This design was run with a modified .lib file in place of the original IHP SG13G2 PDK's. Gate delays, capacitances and power were changed (see the excerpt below), so these are not the results of the original IHP SG13G2. The PDK's .lef, .gds and wire RC files are unchanged.

## src/rtl/bit_serial_pkg.sv

```systemverilog
// Shared types for the serial front end and the pattern-detector benches.
package bit_serial_pkg;

  typedef enum logic [0:0] {
    SER_IDLE,
    SER_SHIFT
  } ser_state_e;

  localparam int unsigned DefaultWidth = 8;

endpackage

```

## src/rtl/bit_serializer.sv

```systemverilog
// Parallel-to-serial converter with a one-word holding buffer for gapless streaming.
// bit_out/bit_valid/word_start are registered; data_ready depends only on state.
module bit_serializer
  import bit_serial_pkg::*;
#(
  parameter int unsigned WIDTH     = DefaultWidth,
  parameter bit          MSB_FIRST = 1'b1,
  parameter logic        IDLE_BIT  = 1'b0
) (
  input  logic             clk,
  input  logic             rst,
  input  logic [WIDTH-1:0] data_in,
  input  logic             data_valid,
  output logic             data_ready,
  output logic             bit_out,
  output logic             bit_valid,
  output logic             word_start,
  output logic             busy
);

  localparam int unsigned   CntW    = (WIDTH > 1) ? $clog2(WIDTH) : 1;
  localparam logic [CntW-1:0] LastCnt = CntW'(WIDTH - 1);

  ser_state_e       state_q, state_d;
  logic [CntW-1:0]  cnt_q, cnt_d;
  logic [WIDTH-1:0] shift_q, shift_d;
  logic [WIDTH-1:0] hold_q, hold_d;
  logic             hold_valid_q, hold_valid_d;
  logic             bit_out_q, bit_out_d;
  logic             bit_valid_q, bit_valid_d;
  logic             word_start_q, word_start_d;

  logic             accept;
  logic             load_en;
  logic [WIDTH-1:0] load_word;

  assign data_ready = ~hold_valid_q;
  assign accept     = data_valid & ~hold_valid_q;

  always_comb begin
    state_d      = state_q;
    cnt_d        = cnt_q;
    shift_d      = shift_q;
    hold_d       = hold_q;
    hold_valid_d = hold_valid_q;
    bit_out_d    = bit_out_q;
    bit_valid_d  = bit_valid_q;
    word_start_d = 1'b0;
    load_en      = 1'b0;
    load_word    = data_in;

    unique case (state_q)
      SER_IDLE: begin
        bit_out_d   = IDLE_BIT;
        bit_valid_d = 1'b0;
        load_en     = accept;
      end
      SER_SHIFT: begin
        if (cnt_q != LastCnt) begin
          // shift_q holds only the bits not yet emitted, aligned to the output end
          bit_out_d = MSB_FIRST ? shift_q[WIDTH-1] : shift_q[0];
          shift_d   = MSB_FIRST ? (shift_q << 1) : (shift_q >> 1);
          cnt_d     = cnt_q + CntW'(1);
          if (accept) begin
            hold_d       = data_in;
            hold_valid_d = 1'b1;
          end
        end else if (hold_valid_q) begin
          load_en      = 1'b1;
          load_word    = hold_q;
          hold_valid_d = accept;
          if (accept) begin
            hold_d = data_in;
          end
        end else if (accept) begin
          load_en = 1'b1;
        end else begin
          state_d     = SER_IDLE;
          bit_out_d   = IDLE_BIT;
          bit_valid_d = 1'b0;
        end
      end
      default: state_d = SER_IDLE;
    endcase

    if (load_en) begin
      state_d      = SER_SHIFT;
      cnt_d        = '0;
      bit_valid_d  = 1'b1;
      word_start_d = 1'b1;
      bit_out_d    = MSB_FIRST ? load_word[WIDTH-1] : load_word[0];
      shift_d      = MSB_FIRST ? (load_word << 1) : (load_word >> 1);
    end
  end

  always_ff @(posedge clk or posedge rst) begin
    if (rst) begin
      state_q      <= SER_IDLE;
      cnt_q        <= '0;
      shift_q      <= '0;
      hold_q       <= '0;
      hold_valid_q <= 1'b0;
      bit_out_q    <= IDLE_BIT;
      bit_valid_q  <= 1'b0;
      word_start_q <= 1'b0;
    end else begin
      state_q      <= state_d;
      cnt_q        <= cnt_d;
      shift_q      <= shift_d;
      hold_q       <= hold_d;
      hold_valid_q <= hold_valid_d;
      bit_out_q    <= bit_out_d;
      bit_valid_q  <= bit_valid_d;
      word_start_q <= word_start_d;
    end
  end

  assign bit_out    = bit_out_q;
  assign bit_valid  = bit_valid_q;
  assign word_start = word_start_q;
  assign busy       = (state_q == SER_SHIFT) | hold_valid_q;

endmodule

```

## config.mk

```make
export PLATFORM = ihp-sg13g2
export DESIGN_NAME = bit_serializer
export DESIGN_NICKNAME = d
export VERILOG_FILES = /design/src/rtl/bit_serial_pkg.sv /design/src/rtl/bit_serializer.sv
export SDC_FILE = /design/constraint.sdc
export NUM_CORES = 1
export LEC_CHECK = 0
export BUFFER_PORTS_ARGS = -buffer_cell sg13g2_buf_1
export CAP_MARGIN = 20
export CORE_MARGIN = 22
export CORE_UTILIZATION = 50
export DETAILED_ROUTE_END_ITERATION = 10
export HOLD_SLACK_MARGIN = 0.02
export LIB_FILES = /design/modified/sg13g2_stdcell_typ_1p20V_25C.lib
export PLACE_DENSITY_LB_ADDON = 0.2
export SLEW_MARGIN = 40
export SYNTH_ARGS = -nofsm -noshare
export SYNTH_HDL_FRONTEND = slang
export SYNTH_SLANG_ARGS = --single-unit
```

## constraint.sdc

```tcl
create_clock -name clk -period 1.22 [get_ports clk]
set_clock_uncertainty 0.05 [all_clocks]
set_input_delay 0.061 -clock clk [delete_from_list [all_inputs] [get_ports clk]]
set_output_delay 0.061 -clock clk [all_outputs]
set_load 0.05 [all_outputs]
```

## ihp-sg13g2_excerpts/config.mk

```make
# Excerpt of ihp-sg13g2/config.mk
# The design's config.mk overrides what is set with ?=.
export DONT_USE_CELLS += \
sg13g2_lgcp_1 \
sg13g2_sighold \
sg13g2_slgcp_1 \
sg13g2_dfrbp_2
export CORE_MARGIN ?= 17.5
export PLACE_DENSITY ?= 0.65
export MIN_ROUTING_LAYER    ?= Metal2
export MAX_ROUTING_LAYER    ?= Metal5
```

## ihp-sg13g2_excerpts/tech.lef

```lef
# Excerpt of ihp-sg13g2/lef/sg13g2_tech.lef
LAYER Metal1
  TYPE ROUTING ;
  DIRECTION HORIZONTAL ;
  PITCH 0.42 ;
  WIDTH 0.16 ;
END Metal1
LAYER Metal2
  TYPE ROUTING ;
  DIRECTION VERTICAL ;
  PITCH 0.48 ;
  WIDTH 0.20 ;
END Metal2
LAYER Metal3
  TYPE ROUTING ;
  DIRECTION HORIZONTAL ;
  PITCH 0.42 ;
  WIDTH 0.20 ;
END Metal3
LAYER Metal4
  TYPE ROUTING ;
  DIRECTION VERTICAL ;
  PITCH 0.48 ;
  WIDTH 0.20 ;
END Metal4
LAYER Metal5
  TYPE ROUTING ;
  DIRECTION HORIZONTAL ;
  PITCH 0.42 ;
  WIDTH 0.20 ;
END Metal5
# Excerpt of ihp-sg13g2/lef/sg13g2_stdcell.lef
SITE CoreSite
  CLASS CORE ;
  SIZE 0.48 BY 3.78 ;
END CoreSite
```

## ihp-sg13g2_excerpts/setRC.tcl

```tcl
# Excerpt of ihp-sg13g2/setRC.tcl
# Resistance in kohm and capacitance in pF, per um of wire. Final timing uses extracted values instead.
set_layer_rc -layer Metal2 -resistance 2.53519E-03 -capacitance 1.69121E-04
set_layer_rc -layer Metal3 -resistance 1.54329E-03 -capacitance 1.82832E-04
set_layer_rc -layer Metal4 -resistance 6.31424E-04 -capacitance 1.66454E-04
set_layer_rc -layer Metal5 -resistance 6.84051E-04 -capacitance 8.57431E-05
set_wire_rc -signal -resistance 2.07259E-03 -capacitance 1.73072E-04
set_wire_rc -clock -resistance 2.48603E-03 -capacitance 1.44812E-04
```

## ihp-sg13g2_excerpts/modified/cells.lib

```liberty
/* Modified .lib (not the original IHP SG13G2 values) */
/* Excerpt of the modified library that the flow read. Cells: for some kinds of gate, the type with
   the most total area after synthesis of run 1. It also covers part of the worst setup path after
   layout of run 1. Delay tables are given for some arcs of that path, cut to the rows and columns
   near its slews and loads. Of an arc's conditions, only those that set its delay on the path are
   kept. The other tables are samples, cut to their first index points. Other cells, attributes and
   tables are omitted. */
/* /design/modified/sg13g2_stdcell_typ_1p20V_25C.lib (modified) */
library (sg13g2_stdcell_typ_1p20V_25C) {
  delay_model : table_lookup;
  capacitive_load_unit (1,pf);
  leakage_power_unit : "1pW";
  time_unit : "1ns";
  voltage_unit : "1V";
  nom_voltage : 1.2;
  power_lut_template (POWER_7x7ds1) {
    variable_1 : input_transition_time;
    variable_2 : total_output_net_capacitance;
  }
  lu_table_template (TIMING_DELAY_7x7ds1) {
    variable_1 : input_net_transition;
    variable_2 : total_output_net_capacitance;
  }
  power_lut_template (passive_POWER_7x1ds1) {
    variable_1 : input_transition_time;
  }
  cell (sg13g2_a22oi_1) {
    area : 10.8486;
    cell_leakage_power : 255.512;
    pin (Y) {
      direction : "output";
      function : "!((A1*A2)+(B1*B2))";
      timing () {
        related_pin : "A1";
        timing_sense : negative_unate;
        timing_type : combinational;
        cell_rise (TIMING_DELAY_7x7ds1) {
          index_1 ("0.0186, 0.0966");
          index_2 ("0.001, 0.0234");
          values ( \
            "0.0648904, 0.22266", \
            "0.0984336, 0.262627" \
          );
        }
      }
    }
    pin (A1) {
      direction : "input";
      capacitance : 0.00338293;
      rise_capacitance : 0.00335782;
      fall_capacitance : 0.00340805;
    }
    pin (A2) {
      direction : "input";
      capacitance : 0.0033743;
      rise_capacitance : 0.0034303;
      fall_capacitance : 0.00331832;
    }
    pin (B1) {
      direction : "input";
      capacitance : 0.00331128;
      rise_capacitance : 0.0034608;
      fall_capacitance : 0.00316176;
    }
    pin (B2) {
      direction : "input";
      capacitance : 0.00328678;
      rise_capacitance : 0.00335588;
      fall_capacitance : 0.00321768;
    }
  }
  cell (sg13g2_and2_1) {
    area : 9.072;
    cell_leakage_power : 188.526;
    pin (X) {
      direction : "output";
      function : "(A*B)";
      timing () {
        related_pin : "A";
        timing_sense : positive_unate;
        timing_type : combinational;
        cell_rise (TIMING_DELAY_7x7ds1) {
          index_1 ("0.0186, 0.0966, 0.174");
          index_2 ("0.001, 0.0234, 0.039");
          values ( \
            "0.0709383, 0.144538, 0.1913", \
            "0.105381, 0.180022, 0.226703", \
            "0.127984, 0.203509, 0.250431" \
          );
        }
      }
    }
    pin (A) {
      direction : "input";
      capacitance : 0.00269511;
      rise_capacitance : 0.00269703;
      fall_capacitance : 0.00269318;
    }
    pin (B) {
      direction : "input";
      capacitance : 0.00268829;
      rise_capacitance : 0.00274487;
      fall_capacitance : 0.0026317;
    }
  }
  cell (sg13g2_buf_4) {
    area : 14.5152;
    cell_leakage_power : 330.607;
    pin (X) {
      direction : "output";
      function : "A";
      timing () {
        related_pin : "A";
        timing_sense : positive_unate;
        timing_type : combinational;
        cell_rise (TIMING_DELAY_7x7ds1) {
          index_1 ("0.0186, 0.0966, 0.174");
          index_2 ("0.001, 0.0936, 0.156");
          values ( \
            "0.0807835, 0.166978, 0.217163", \
            "0.128321, 0.215864, 0.265788", \
            "0.161959, 0.252321, 0.302052" \
          );
        }
      }
    }
    pin (A) {
      direction : "input";
      capacitance : 0.00507195;
      rise_capacitance : 0.0052871;
      fall_capacitance : 0.0048568;
    }
  }
  cell (sg13g2_dfrbpq_1) {
    area : 48.9888;
    cell_leakage_power : 765.774;
    pin (Q) {
      direction : "output";
      function : "IQ";
      timing () {
        related_pin : "CLK";
        timing_sense : non_unate;
        timing_type : rising_edge;
        cell_fall (TIMING_DELAY_7x7ds1) {
          index_1 ("0.0186, 0.0966, 0.174");
          index_2 ("0.001, 0.0234, 0.039");
          values ( \
            "0.109542, 0.148474, 0.173049", \
            "0.136245, 0.175266, 0.199938", \
            "0.154196, 0.193196, 0.217841" \
          );
        }
      }
    }
    pin (CLK) {
      direction : "input";
      capacitance : 0.00376676;
      rise_capacitance : 0.00403832;
      fall_capacitance : 0.00344995;
      internal_power () {
        rise_power (passive_POWER_7x1ds1) {
          index_1 ("0.0186, 0.0966, 0.174");
          values ( \
            "0.0159074, 0.0153511, 0.0153891" \
          );
        }
      }
    }
    pin (D) {
      direction : "input";
      capacitance : 0.00193068;
      rise_capacitance : 0.00191696;
      fall_capacitance : 0.00194442;
    }
    pin (RESET_B) {
      direction : "input";
      capacitance : 0.00691786;
      rise_capacitance : 0.00693136;
      fall_capacitance : 0.0069066;
    }
    ff (IQ,IQN) {
      clear : "RESET_B'";
      clocked_on : "CLK";
      next_state : "D";
    }
  }
  cell (sg13g2_inv_1) {
    area : 5.4432;
    cell_leakage_power : 73.7137;
    pin (Y) {
      direction : "output";
      function : "!(A)";
      timing () {
        related_pin : "A";
        timing_sense : negative_unate;
        timing_type : combinational;
        cell_rise (TIMING_DELAY_7x7ds1) {
          index_1 ("0.0186, 0.0966, 0.174");
          index_2 ("0.001, 0.0234, 0.039");
          values ( \
            "0.0207703, 0.0857459, 0.129418", \
            "0.0402317, 0.128653, 0.174065", \
            "0.0499539, 0.16264, 0.213349" \
          );
        }
      }
    }
    pin (A) {
      direction : "input";
      capacitance : 0.00364166;
      rise_capacitance : 0.00370738;
      fall_capacitance : 0.00357595;
    }
  }
  cell (sg13g2_mux2_1) {
    area : 18.144;
    cell_leakage_power : 221.705;
    pin (X) {
      direction : "output";
      function : "(!S*A0)+(S*A1)";
      timing () {
        related_pin : "S";
        timing_sense : negative_unate;
        timing_type : combinational;
        when : "(A0 * !A1)";
        cell_rise (TIMING_DELAY_7x7ds1) {
          index_1 ("0.0966, 0.174, 0.3294, 0.6408");
          index_2 ("0.001, 0.0234");
          values ( \
            "0.175658, 0.257487", \
            "0.200096, 0.281894", \
            "0.234782, 0.316655", \
            "0.282747, 0.364901" \
          );
        }
      }
      internal_power () {
        related_pin : "S";
        rise_power (POWER_7x7ds1) {
          index_1 ("0.0186, 0.0966");
          index_2 ("0.001, 0.0234, 0.039");
          values ( \
            "0.0111644, 0.0116326, 0.0116664", \
            "0.0110521, 0.0114965, 0.0115683" \
          );
        }
      }
    }
    pin (A0) {
      direction : "input";
      capacitance : 0.00417083;
      rise_capacitance : 0.00423451;
      fall_capacitance : 0.00410712;
    }
    pin (A1) {
      direction : "input";
      capacitance : 0.00432692;
      rise_capacitance : 0.00439035;
      fall_capacitance : 0.00426348;
    }
    pin (S) {
      direction : "input";
      capacitance : 0.00757546;
      rise_capacitance : 0.00764488;
      fall_capacitance : 0.00750604;
    }
  }
  cell (sg13g2_nand2b_1) {
    area : 9.072;
    pin (Y) {
      direction : "output";
      function : "!(!A_N*B)";
      timing () {
        related_pin : "A_N";
        timing_sense : positive_unate;
        timing_type : combinational;
        cell_fall (TIMING_DELAY_7x7ds1) {
          index_1 ("0.0186, 0.0966");
          index_2 ("0.001, 0.0234, 0.039");
          values ( \
            "0.0613973, 0.155512, 0.21831", \
            "0.0929609, 0.187657, 0.250606" \
          );
        }
      }
    }
    pin (A_N) {
      direction : "input";
      capacitance : 0.00244398;
      rise_capacitance : 0.00247659;
      fall_capacitance : 0.00241136;
    }
    pin (B) {
      direction : "input";
      capacitance : 0.00329765;
      rise_capacitance : 0.00342664;
      fall_capacitance : 0.00316867;
    }
  }
  cell (sg13g2_nand2b_2) {
    area : 14.5152;
    pin (Y) {
      direction : "output";
      function : "!(!A_N*B)";
      timing () {
        related_pin : "A_N";
        timing_sense : positive_unate;
        timing_type : combinational;
        cell_fall (TIMING_DELAY_7x7ds1) {
          index_1 ("0.174, 0.3294");
          index_2 ("0.001, 0.0468, 0.078");
          values ( \
            "0.145568, 0.248985, 0.314499", \
            "0.183466, 0.289314, 0.354898" \
          );
        }
      }
    }
    pin (A_N) {
      direction : "input";
      capacitance : 0.00239765;
      rise_capacitance : 0.00243298;
      fall_capacitance : 0.00236234;
    }
    pin (B) {
      direction : "input";
      capacitance : 0.00612107;
      rise_capacitance : 0.00622213;
      fall_capacitance : 0.00602;
    }
  }
  cell (sg13g2_nand3_1) {
    area : 9.072;
    cell_leakage_power : 163.036;
    pin (Y) {
      direction : "output";
      function : "!(A*B*C)";
      internal_power () {
        related_pin : "C";
        rise_power (POWER_7x7ds1) {
          index_1 ("0.0186, 0.0966");
          index_2 ("0.001, 0.0234");
          values ( \
            "0.00295703, 0.00297202", \
            "0.00269009, 0.00283787" \
          );
        }
      }
    }
    pin (A) {
      direction : "input";
      capacitance : 0.00313895;
      rise_capacitance : 0.00317816;
      fall_capacitance : 0.00309974;
    }
    pin (B) {
      direction : "input";
      capacitance : 0.00328034;
      rise_capacitance : 0.00339525;
      fall_capacitance : 0.00316544;
    }
    pin (C) {
      direction : "input";
      capacitance : 0.0032473;
      rise_capacitance : 0.00337927;
      fall_capacitance : 0.00311532;
    }
  }
  cell (sg13g2_nor2b_1) {
    area : 9.072;
    cell_leakage_power : 160.217;
    pin (Y) {
      direction : "output";
      function : "!(A+!B_N)";
      timing () {
        related_pin : "A";
        timing_sense : negative_unate;
        timing_type : combinational;
        cell_rise (TIMING_DELAY_7x7ds1) {
          index_1 ("0.0186, 0.0966");
          index_2 ("0.001, 0.0234");
          values ( \
            "0.0356752, 0.169769", \
            "0.0588366, 0.205394" \
          );
        }
      }
    }
    pin (A) {
      direction : "input";
      capacitance : 0.00298195;
      rise_capacitance : 0.00305733;
      fall_capacitance : 0.00290657;
    }
    pin (B_N) {
      direction : "input";
      capacitance : 0.00231125;
      rise_capacitance : 0.00234205;
      fall_capacitance : 0.00228045;
    }
  }
  cell (sg13g2_o21ai_1) {
    area : 9.072;
    cell_leakage_power : 200.091;
    pin (Y) {
      direction : "output";
      function : "!((A1+A2)*B1)";
      timing () {
        related_pin : "A1";
        timing_sense : negative_unate;
        timing_type : combinational;
        cell_rise (TIMING_DELAY_7x7ds1) {
          index_1 ("0.0186, 0.0966, 0.174");
          index_2 ("0.001, 0.0234");
          values ( \
            "0.0521364, 0.174429", \
            "0.0743717, 0.199705", \
            "0.0888295, 0.221337" \
          );
        }
      }
    }
    pin (A1) {
      direction : "input";
      capacitance : 0.00407958;
      rise_capacitance : 0.00419166;
      fall_capacitance : 0.00396749;
    }
    pin (A2) {
      direction : "input";
      capacitance : 0.00404213;
      rise_capacitance : 0.00426832;
      fall_capacitance : 0.00381593;
    }
    pin (B1) {
      direction : "input";
      capacitance : 0.00388365;
      rise_capacitance : 0.00399254;
      fall_capacitance : 0.00377476;
    }
  }
  cell (sg13g2_or2_1) {
    area : 9.072;
    cell_leakage_power : 111.448;
    pin (X) {
      direction : "output";
      function : "(A+B)";
      timing () {
        related_pin : "A";
        timing_sense : positive_unate;
        timing_type : combinational;
        cell_rise (TIMING_DELAY_7x7ds1) {
          index_1 ("0.0186, 0.0966");
          index_2 ("0.001, 0.0234");
          values ( \
            "0.0501664, 0.108883", \
            "0.0832421, 0.142425" \
          );
        }
      }
    }
    pin (A) {
      direction : "input";
      capacitance : 0.00372781;
      rise_capacitance : 0.00371354;
      fall_capacitance : 0.00374207;
    }
    pin (B) {
      direction : "input";
      capacitance : 0.00346865;
      rise_capacitance : 0.00354693;
      fall_capacitance : 0.00339036;
    }
  }
}
```

The following results are with the modified .lib, not the original.
Word-level counts from Yosys, hierarchy flattened
Cells that the tools add are included.

word-level totals
  bits in registers = 24

cells by class
  equality and inequality tests = 7
  add/subtract/negate cells = 1
  multiplexer cells = 31
  bitwise operators = 4
  reduce and logical (&&, ||, !) cells = 8

operator list
  cell                   count
  $mux W8                9
  $mux W1                16
  $mux W3                3
  $ne A4 B2 Y1 const B   2
  $reduce_and A2 Y1      4
  $ne A3 B2 Y1 const B   2
  $ne A3 B3 Y1 const B   2
  $pmux W1 S2            3
  $reduce_bool A2 Y1     3
  $add A3 B1 Y3 const B  1
  $reduce_and A3 Y1      1
  $ne A2 B2 Y1 const B   1
  $not A1 Y1             2
  $and A1 B1 Y1          1
  $or A1 B1 Y1           1

Logic depth before layout (Yosys ltp)
Gate-level depths: netlist of run 1.

  depth after elaboration = 8
  depth in mapped cells = 7
  gate-level depth less buffers = 4

Worst setup path before layout of run 1
OpenSTA, ideal clock, no wires.

  path kind = reg-to-reg
  from = reg cnt_q[0]
  to = reg cnt_q[0]
  library setup time = 0.084 ns
  path buffers = 2
  arrival time = 0.879 ns
  clock period less this slack = 1.014 ns
  stages on the path, launching flop included = 7
  slack = 0.206 ns
  cell sequence = dfrbpq_1 > nand3_1 > buf_4 > o21ai_1 > and2_1 > buf_4 > a21o_1

between the ends
  word-level cells in the longest chain between the ends = 5

ends and longest elaborated chain
  element                       line                   RTL
  start: declaration            bit_serializer.sv:25   logic [CntW-1:0] cnt_q, cnt_d;
  start signal: assignment      bit_serializer.sv:108  cnt_q <= cnt_d;
  $ne A3 B3 Y1                  bit_serializer.sv:59   if (cnt_q != LastCnt) begin
  $mux W1                       bit_serializer.sv:59
  $pmux W1 S2                   bit_serializer.sv:52   unique case (state_q)
  $reduce_bool A2 Y1 (no line)  --
  $reduce_and A2 Y1 (no line)   --

Parallel ways exist; a longest one is shown, timed or not. The select of a mux whose other input is x is not followed.
A chain may end at the register's enable or synchronous reset.

Final worst setup path of run 1
  from = reg hold_valid_q
  to = reg hold_q[0]

between the ends
  word-level cells in the longest chain between the ends = 5

ends and longest elaborated chain
  element                   line                   RTL
  start: declaration        bit_serializer.sv:28   logic hold_valid_q, hold_valid_d;
  start signal: assignment  bit_serializer.sv:111  hold_valid_q <= hold_valid_d;
  $not A1 Y1                bit_serializer.sv:38   assign accept = data_valid & ~hold_valid_q;
  $and A1 B1 Y1             bit_serializer.sv:38
  $mux W8 (3 in series)     --
  end signal: assignment    bit_serializer.sv:110  hold_q <= hold_d;
  end: declaration          bit_serializer.sv:27   logic [WIDTH-1:0] hold_q, hold_d;

Parallel ways exist; a longest one is shown, timed or not. The select of a mux whose other input is x is not followed.

Cells and area after synthesis of run 1, for the excerpt's cell types
instances and area
  cell type                     count  area (um2)
  dfrbpq_1                      23     1126.7
  mux2_1                        10     181.4
  nand3_1                       9      81.6
  a22oi_1                       7      75.9
  o21ai_1                       7      63.5
  inv_1                         10     54.4
  buf_4                         3      43.5
  nor2b_1                       4      36.3
  and2_1                        3      27.2
  nand2b_2                      1      14.5
  nand2b_1                      1      9.1
  or2_1                         1      9.1
  types not in the excerpt (8)  23     232.2
  all cells                     102    1955.7

Worst setup path after layout of run 1, arc by arc
With extracted wires. A load is pins plus wire; the timer also models wire resistance, so a delay can differ from the table's value at that load.

launch
  path kind = reg-to-reg
  launch clock arrival = 0.2539 ns

arcs
  cell type  pins      edges         input wire delay (ns)  input slew (ns)  load (pF)  arc delay (ns)  output arrival (ns)
  dfrbpq_1   CLK to Q  rise to fall  0.0000                 0.0892           0.0221     0.1704          0.4243
  nand2b_1   A_N to Y  fall to fall  0.0001                 0.0536           0.0352     0.2173          0.6417
  nand2b_2   A_N to Y  fall to fall  0.0004                 0.2042           0.0773     0.3200          0.9621
  mux2_1     S to X    fall to rise  0.0008                 0.2332           0.0036     0.2228          1.1857

end of the path
  arrival time = 1.1857 ns
  required time = 1.3406 ns
  slack = 0.1548 ns

The following results are with the modified .lib, not the original.
==> impl_results.md, run 1 <==
* Status: completed
* Critical path class: register to register
* Synth Area per Inst at approximately 19 um^2
* Multi-input gate area at between 600 and 700 um^2
* Die width at approximately 110 um
* First-pass GRT wire length at roughly 5.1 mm
* Io pins at 16
* CTS tree: built
* Placer congestion estimate at 0.5022
* Slew Viols, Final at 0
* Synth cell count leaders: dfrbpq_1, inv_1, mux2_1
* Slew @ Worst Pin at 0.2580 ns
* Skew-Pair Late Insertion Delay at 0.25 ns
* Peak supply drop at 11.30 mV
* Largest delay contributor family on the critical path: simple AND/OR/NAND/NOR gates
* Synth cell types at 20
* Most numerous cell in the Yosys netlist: dfrbpq_1
* Die height at 106.5 um
* Hold WS at 0.1075 ns
* Pwr Density at 1542 nW/um^2
* Die ar. at 11,350 um^2
* Antenna cells at 0
* Sequential share of power at 0.655
* Critical Path AT at 1.19 ns
* Post-DR vias/cell at slightly below 6
* Fill cells at 207
* GRT Residual Overflow at 0
* Critical Path End Type: register
* Final Cycle Share at 0.8731
* Reg clk slew, reported paths at 0.09 ns
* Area Overhead vs Synth at 15.77%
* Period minus WS final at 1.065 ns
* YS warnings at 1
* Tap cell count at 0
* Synth area leader: dfrbpq_1
* Setup violators final at 0
* Starting density of the core at 0.5183
* CTS max path bufs at 2
* Compound-Gate Fraction of Synth Area at 0.1260
* Worst EP required at around 1.3 ns
* Buffers on Ports at 15
* Slowest stage delay, CP at 0.32 ns
* Critical-path top delay cell: nand2b_2
* Top FF cell, synth: dfrbpq_1
* Xor and xnor area share after synthesis at 0
* Final core occ at 0.6000
* Core area at 3774 um^2
* H-tree Lvls at 2
* Pins over their fanout limit at 0
* Initial antenna violation count at 0
* Cell-internal power at 2.711 mW
* CTS buffer count at 5
* Drt wl/cell at 22.12 um
* Gate power share at 0.259
* Normalized max-slew margin at 0.8971
* DRC at 0
* Simple-Gate Fraction of Synth Area at 0.1355
* Clock share of power at 0.086
* Vias at 797
* Sw power at around 780 uW
* #FFs+latches synth at 23
* Syn Std Cell Area at 1956 um^2
* Max Clk Rate at 938.8 MHz
* Leak Pwr at 137.2 nW
* Initial DRC Count at 25
* Clk sinks at 23
* Cell row count at 16
* GRT Util Overall at 0.04268
* Max-cap viol count at 0
* Mux cell area share after synthesis at 0.09278
* Hpwl dp at 2.345 mm
* Share of layout cells above drive strength 1 at 0.07299
* Routed Wire Length at 3.030 mm
* Placed cell area at around 2100 um^2
* Top cells by area, synth: dfrbpq_1, mux2_1, nand3_1, a22oi_1, o21ai_1
* Synth Instances at just over 100
* Synth top area share at 0.5761
* Total negative slack at 0 ns
* Total power at about 3.5 mW
* Critical path buffers and inverters at 0
* Sequential fraction of the synthesis area at 0.5761
* Nets@finish at between 100 and 150
* Vias in the first global route at 853
* Cells along the critical path: nand2b_1 > nand2b_2 > mux2_1
* Largest net degree at the start of global routing at 9
* Final count of hold timing violations at 0
* Post-route ant nets at 0
* Post-synth net total at 113
* Type of the most critical hold path: input pin to asynchronous set/reset pin
* DRT Pass-1 Iters at 4
* RSZ-0062 raised after global routing: false
* CP Launch Type: register
* Largest family of logic cells by synthesized area: simple AND/OR/NAND/NOR gates
* Clock Root Buffer: buf_2
* Postcts setup bufs at 0
* Finished Cell Area at ~2300 um^2
* FF+latch area at about 1100 um^2
* Max Fanout on Critical Path at 8
* Sw Ratio at 0.2239
path summary, 6_finish.rpt:
path / startpoint / end / slack, ns / cells after the start
setup / recovery: hold_valid_q$_DFFE_PP0P_ / hold_q[0]$_DFFE_PP0P_ / 0.15 / 3
min in group clk: data_valid / shift_q[2]$_DFFE_PP0P_ / 0.16 / 4
setup reg to reg: hold_valid_q$_DFFE_PP0P_ / hold_q[0]$_DFFE_PP0P_ / 0.15 / 3
hold reg to reg: shift_q[2]$_DFFE_PP0P_ / shift_q[3]$_DFFE_PP0P_ / 0.21 / 2
hold / removal: rst / shift_q[2]$_DFFE_PP0P_ / 0.11 / 2
max in group asynchronous: rst / cnt_q[2]$_DFFE_PP0P_ / 0.73 / 3
worst register-to-register path, stage by stage, from the launching register on:
cell and delay [ns]:
dfrbpq_1 0.17, nand2b_1 0.22, nand2b_2 0.32, mux2_1 0.22
cells in the final DEF, fill, tap and decap left out:
cell type,netlist,final
a21o_1,3,3
a21oi_1,6,6
a21oi_2,1,1
a22oi_1,7,7
and2_1,3,3
and3_1,1,1
buf_1,2,24
buf_2,0,7
dfrbpq_1,23,23
dlygate4sd3_1,0,9
inv_1,10,11
mux2_1,10,10
nand2_1,8,8
nand2b_1,1,1
nand2b_2,1,1
nand3_1,9,9
nor2b_1,4,4
nor3_2,1,1
o21ai_1,7,7
or2_1,1,1
layout make-up:
| cell class | count | area share |
|---|---|---|
| Sequential cell | 23 | 0.4976 |
| Multi-Input combinational cell | 63 | 0.3061 |
| Clock inverter | 1 | 0.002404 |
| Inverter | 10 | 0.02404 |
| Timing Repair Buffer | 35 | 0.1498 |
| Clock buffer | 5 | 0.02003 |
timing repair:
action                    CTS  global route
gates resized for setup     0             0
hold endpoints to repair   15             0
hold buffers                9             0
registers in the layout (all words and copies together) (netlist names):
signal and cells:
bit_out 1, bit_valid 1, cnt_q 3, hold_q 8, hold_valid_q 1, shift_q 7
state_q 1, word_start 1
metal layers:
layer   global-route usage  wire, um
Metal3             0.06850      1409
Metal4                   0        17
Metal2              0.1074      1603
Metal5                   0         0
per-stage QoR:
step | worst slack (ns) | instances
2_1_floorplan | 0.2064 | 102
3_3_place_gp | 0.1923 | 122
3_5_place_dp | 0.1553 | 122
4_1_cts | 0.1325 | 137
5_1_grt | 0.06656 | 137
6_report | 0.1548 | 137
cells by family after synthesis:
family | after synthesis
mux | 10
buf+inv | 16
simple gates | 29
compound gates | 24
flops | 23
power by group through the flow:
stage	combinational (mW)	clock (mW)	sequential, mW
5_1_grt	0.998	0.332	2.31
3_3_place_gp	0.871	0	2.32
3_5_place_dp	0.888	0	2.33
4_1_cts	0.916	0.308	2.30
6_report	0.903	0.300	2.29
2_1_floorplan	0.715	0	2.36
Note: power is estimated with default switching activity, not from simulation.
==> inputs of run 2 (changes only) <==
- clock period: 1.22 -> 0.91 ns (I/O delays scaled with it)
The following results are with the modified .lib, not the original.
==> run 2 against run 1 <==
Against the previous run:
- largest power group unchanged
- sequential power up 34%
- sequential share of layout area shrank 4.6 points
- clock-buffer cell count rose by 2
- die area unchanged
- sequential cell count did not move
- setup slack worse by 0.26 ns
- total power is 50% higher
- clock power is 54% higher
- routed wire length grew 17%
- first-iteration DRC count is 140% higher
- largest cell class unchanged
- utilization is 6.5 points higher
- the flow now finishes with violations (negative hold slack, negative setup slack)
- final area rose by 11%
==> impl_results.md, run 2 (synthesis results as in run 1) <==
* Status: finished, violations left
* Failing checks: negative hold slack, negative setup slack
* Multi-input gate area at 718.5 um^2
* Hold WS at -0.007600 ns
* Skew-Pair Late Insertion Delay at 0.26 ns
* Peak supply drop at 10.18 mV
* Drt wl/cell at 23.69 um
* Slew Viols, Final at 0
* Finished Cell Area at 2511 um^2
* Final core occ at 0.6654
* Initial antenna violation count at 0
* Reg clk slew, reported paths at ~0.10 ns
* Period minus WS final at 1.014 ns
* Area Overhead vs Synth at 28.39%
* Die height at 106.5 um
* Core area at about 3800 um^2
* Hpwl dp at 2.507 mm
* Die width at 106.5 um
* Vias at 893
* Number of flip-flops in the largest register at 8
* Routed Wire Length at between 3 and 4 mm
* Biggest regs: hold_q: 8 flops, shift_q: 7 flops, cnt_q: 3 flops
* Initial DRC Count at 61
* GRT Residual Overflow at 0
* Starting density of the core at 0.5183
* Most common cell after layout, fill and taps aside: buf_1
* Leak Pwr at around 120 nW
* Post-DR vias/cell at 5.953
* DRC at 0
* Die ar. at approximately 11,000 um^2
* CTS buffer count at 5
* Io pins at 16
* Critical Path End Type: register
* H-tree Lvls at 2
* Tap cell count at 0
* Placed cell area at 2190 um^2
* Antenna cells at 0
* First-pass GRT wire length at 5.709 mm
* FF+latch area at 1134 um^2
* GRT Util Overall at 0.04705
* Buffers on Ports at 15
* Max Clk Rate at 985.8 MHz
* CTS tree: built
* Critical path class: register to register
* Max-cap viol count at 0
* CP Launch Type: register
* Vias in the first global route at around 950
* Cells along the critical path: nand3_1 > and2_2 > buf_4 > a21oi_2 > a21o_1
* Critical-path top delay cell: and2_2
* Fill cells at 184
* Cell row count at 16
* Final Cycle Share at 1.115
* RSZ-0062 raised after global routing: true
* Clock Root Buffer: buf_2
* CTS max path bufs at 2
* Placer congestion estimate at 0.4897
* Post-route ant nets at 0
* Final setup margin at -0.1044 ns
* Pwr Density at roughly 2100 nW/um^2
* Worst EP required at approximately 1.0 ns
* Pins over their fanout limit at 0
* Slowest stage delay, CP at 0.17 ns
* DRT Pass-1 Iters at 4
* Max Fanout on Critical Path at 5
* Most frequent cells in the layout: buf_1, dfrbpq_1, mux2_1, inv_1, buf_2
* Slew @ Worst Pin at ~0.26 ns
* Total power at 5.235 mW
* Clk sinks at 23
* Type of the most critical hold path: input pin to register
* Biggest register: hold_q
* Largest net degree at the start of global routing at 9
* Nets@finish at 160
* Setup violators final at 13
* Hold_buf cts at 8
* Critical Path AT at between 1 and 1.5 ns
* Normalized max-slew margin at 0.8956
* Share of layout cells above drive strength 1 at 0.2133
* Final count of hold timing violations at 1
[run 2: metal layers]
metal   GRT usage  up-vias  wire, um  part of all wire
Metal1          -      458         -                 -
Metal2     0.1262      421      2010              0.57
Metal3    0.06981       14      1498              0.42
Metal4          0        0        44             0.012
Metal5          0        -         0                 0
[run 2: final cells by class]
type,instances,area share
timing repair buffer,46,0.2139
clock buffer,7,0.02384
sequential,23,0.4516
multi-input combinational,63,0.2861
clock inverter,1,0.002168
inverter,10,0.02240
[run 2: path summary, 6_finish.rpt]
kind | end | slack [ns] | depth (start not counted) | start
setup / recovery | shift_q[1]$_DFFE_PP0P_ | -0.10 | 5 | cnt_q[2]$_DFFE_PP0P_
hold / removal | hold_q[7]$_DFFE_PP0P_ | -0.008 | 2 | data_in[7]
setup reg to reg | shift_q[1]$_DFFE_PP0P_ | -0.10 | 5 | cnt_q[2]$_DFFE_PP0P_
hold reg to reg | shift_q[2]$_DFFE_PP0P_ | 0.20 | 2 | shift_q[1]$_DFFE_PP0P_
max in group asynchronous | hold_q[3]$_DFFE_PP0P_ | 0.50 | 3 | rst
min in group asynchronous | hold_q[4]$_DFFE_PP0P_ | 0.11 | 2 | rst
[run 2: power breakdown]
| part | total [mW] | internal [mW] | switching, mW |
|---|---|---|---|
| registers | 3.08 | 2.89 | 0.193 |
| logic | 1.69 | 0.924 | 0.767 |
| clock network | 0.462 | 0.194 | 0.267 |
| total | 5.23 | 4.01 | 1.23 |
[run 2: worst max-delay path, delay by kind of cell, from the launching register on]
kind            cells  cell delay [ns]
simple gates        2             0.32
compound gates      2             0.29
flops               1             0.16
buf+inv             1             0.11
[run 2: through the flow]
step | TNS (ns) | setup slack (ns) | std cells | hold WS, ns
4_1_cts | -0.5815 | -0.06641 | 147 | -0.01333
3_5_place_dp | -0.4006 | -0.05106 | 130 | 0.1934
5_1_grt | -1.851 | -0.1521 | 150 | -0.01547
2_1_floorplan | -0.9100 | -0.07911 | 102 | 0.09917
6_report | -1.031 | -0.1044 | 150 | -0.007600
3_3_place_gp | -0.2439 | -0.04073 | 130 | 0.1863
[run 2: timing repair]
| action | CTS | global route |
|---|---|---|
| resized for setup | 6 | 12 |
| setup buffers | 1 | 3 |
| endpoints found under the setup margin | 17 | 22 |
| pin swaps | 2 | 13 |
| endpoints found under the hold margin | 15 | 1 |
==> inputs of run 3 (changes only) <==
- RECOVER_POWER: unset -> 100
The following results are with the modified .lib, not the original.
==> run 3 against run 2 <==
Against the previous run:
- utilization is 0.91 points lower
- non-clock buffer count stayed put
- largest power group unchanged
- final cell count stayed put
- first-iteration DRC count is 1.6% lower
- critical endpoint unchanged
- largest cell class unchanged
- clock-buffer cell count stayed put
- sequential share of layout area is 0.63 points higher
- the run still ends with negative hold slack, negative setup slack unresolved
- register-to-register slack hardly changed
==> impl_results.md, run 3 (synthesis results as in run 1) <==
* Initial antenna violation count at 0
* Max-cap viol count at 0
* CP Launch Type: register
* Critical-path top delay cell: and2_2
* DRT Pass-1 Iters at 4
* Reg clk slew, reported paths at 0.10 ns
* Clk sinks at 23
* Slew @ Worst Pin at 0.3477 ns
* CTS tree: built
* Buffers on Ports at 15
* Final setup margin at -0.1028 ns
* Post-route insts no fill at 150
* Routed Wire Length at 3.549 mm
* Core area at 3774 um^2
* Share of layout cells above drive strength 1 at 0.1933
* Critical path buffers and inverters at 1
* Die width at 106.5 um
* H-tree Lvls at 2
* DRC at 0
* Biggest regs: hold_q: 8 flops, shift_q: 7 flops, cnt_q: 3 flops
* Vias in the first global route at around 950
* Cell row count at 16
* Worst EP required at 1.03 ns
* Die height at approximately 110 um
* Leak Pwr at 125.7 nW
* Largest delay contributor family on the critical path: simple AND/OR/NAND/NOR gates
* Hold_buf cts at 8
* Total negative slack at -1.148 ns
* Antenna cells at 0
* Biggest register: hold_q
* Most common cell after layout, fill and taps aside: buf_1
* Worst setup startpoint: cnt_q[2]$_DFFE_PP0P_
* Hpwl dp at 2.507 mm
* Total power at 5.218 mW
* Die ar. at ~11,000 um^2
* Largest net degree at the start of global routing at 9
* First-pass GRT wire length at 5.709 mm
* Peak supply drop at 10.13 mV
* Period minus WS final at between 1 and 1.5 ns
* Skew-Pair Late Insertion Delay at between 0.2 and 0.3 ns
* Slowest stage delay, CP at 0.17 ns
* Critical path class: register to register
* Final count of hold timing violations at 1
* Setup violators final at 17
* Placer congestion estimate at 0.4897
* GRT Residual Overflow at 0
* Status: finished, violations left
* Most used routing layer: Metal2
* Io pins at 16
* Hold Crit Start: data_in[7]
* Initial DRC Count at 60
* Number of flip-flops in the largest register at 8
* Normalized max-slew margin at 0.8613
* Area Overhead vs Synth at 26.62%
* Slew Viols, Final at 0
* Max Clk Rate at around 1000 MHz
* Grt Metal2 use at 0.1262
* Failing checks: negative hold slack, negative setup slack
* Post-DR vias/cell at roughly 5.9
* Cells along the critical path: nand3_1 > and2_2 > buf_4 > a21oi_2 > a21o_1
* RSZ-0062 raised after global routing: true
* DP Cell Count at 130
* Critical Path End Type: register
* Starting density of the core at 0.5183
* Vias at 892
* Drt wl/cell at 23.66 um
* Critical Path AT at between 1 and 1.5 ns
* Worst r2r src: cnt_q[2]$_DFFE_PP0P_
* Pins over their fanout limit at 0
* Type of the most critical hold path: input pin to register
* Hold WS at -0.007771 ns
* CTS buffer count at 5
* Most frequent cells in the layout: buf_1, dfrbpq_1, mux2_1, inv_1, buf_2
* Pwr Density at roughly 2100 nW/um^2
* Max Fanout on Critical Path at 5
* Post-route ant nets at 0
* Setup WS pre-CTS at -0.05106 ns
* Final Cycle Share at 1.113
* Metal4 track demand over resource at 0
* Clock Root Buffer: buf_2
* Final core occ at 0.6563
* CTS max path bufs at 2
* GRT Util Overall at 0.04705
* Metal3 Usage GRT at 0.06981
* Tap cell count at 0
* Nets@finish at 160
[run 3: changes by cell type in the layout (fill, tap and decap cells not counted)]
cell    delta
and2_1     +1
and2_2     -1
buf_1      +2
buf_8      -2
[run 3: worst paths after layout]
path,endpoint,slack (ns),cells past startpoint
max reg2reg,shift_q[1]$_DFFE_PP0P_,-0.10,5
max in group asynchronous,hold_q[0]$_DFFE_PP0P_,0.34,3
min reg2reg,shift_q[2]$_DFFE_PP0P_,0.20,2
min in group asynchronous,hold_q[4]$_DFFE_PP0P_,0.05,2
max,shift_q[1]$_DFFE_PP0P_,-0.10,5
min,hold_q[7]$_DFFE_PP0P_,-0.008,2
[run 3: what timing repair did]
item / in CTS / in global routing
resized for setup: 6 / 12
setup endpoints to repair: 17 / 22
setup buffers: 1 / 3
pin swaps: 2 / 13
endpoints found under the hold margin: 15 / 1
[run 3: layout make-up]
type	count	area, um^2
fill	187	1297
sequential	23	1134
multi-input combinational	63	716.7
timing repair buffer	46	504.4
clock buffer	7	59.88
inverter	10	56.25
clock inverter	1	5.443
[run 3: per-layer routing]
layer	vias to the layer above	wire (um)
Metal1	458	-
Metal2	420	2004
Metal3	14	1500
Metal4	0	44
Metal5	-	0
[run 3: stage by stage]
step / area, um^2 / hold WS (ns)
after global routing: 2477 / -0.01547
after global placement: 2190 / 0.1863
after detailed placement: 2190 / 0.1934
final: 2477 / -0.007771
after floorplan: 1972 / 0.09917
after CTS: 2408 / -0.01333
[run 3: power breakdown]
group / switching, mW / internal [mW]
clock: 0.266 / 0.194
combinational: 0.765 / 0.910
sequential: 0.193 / 2.89
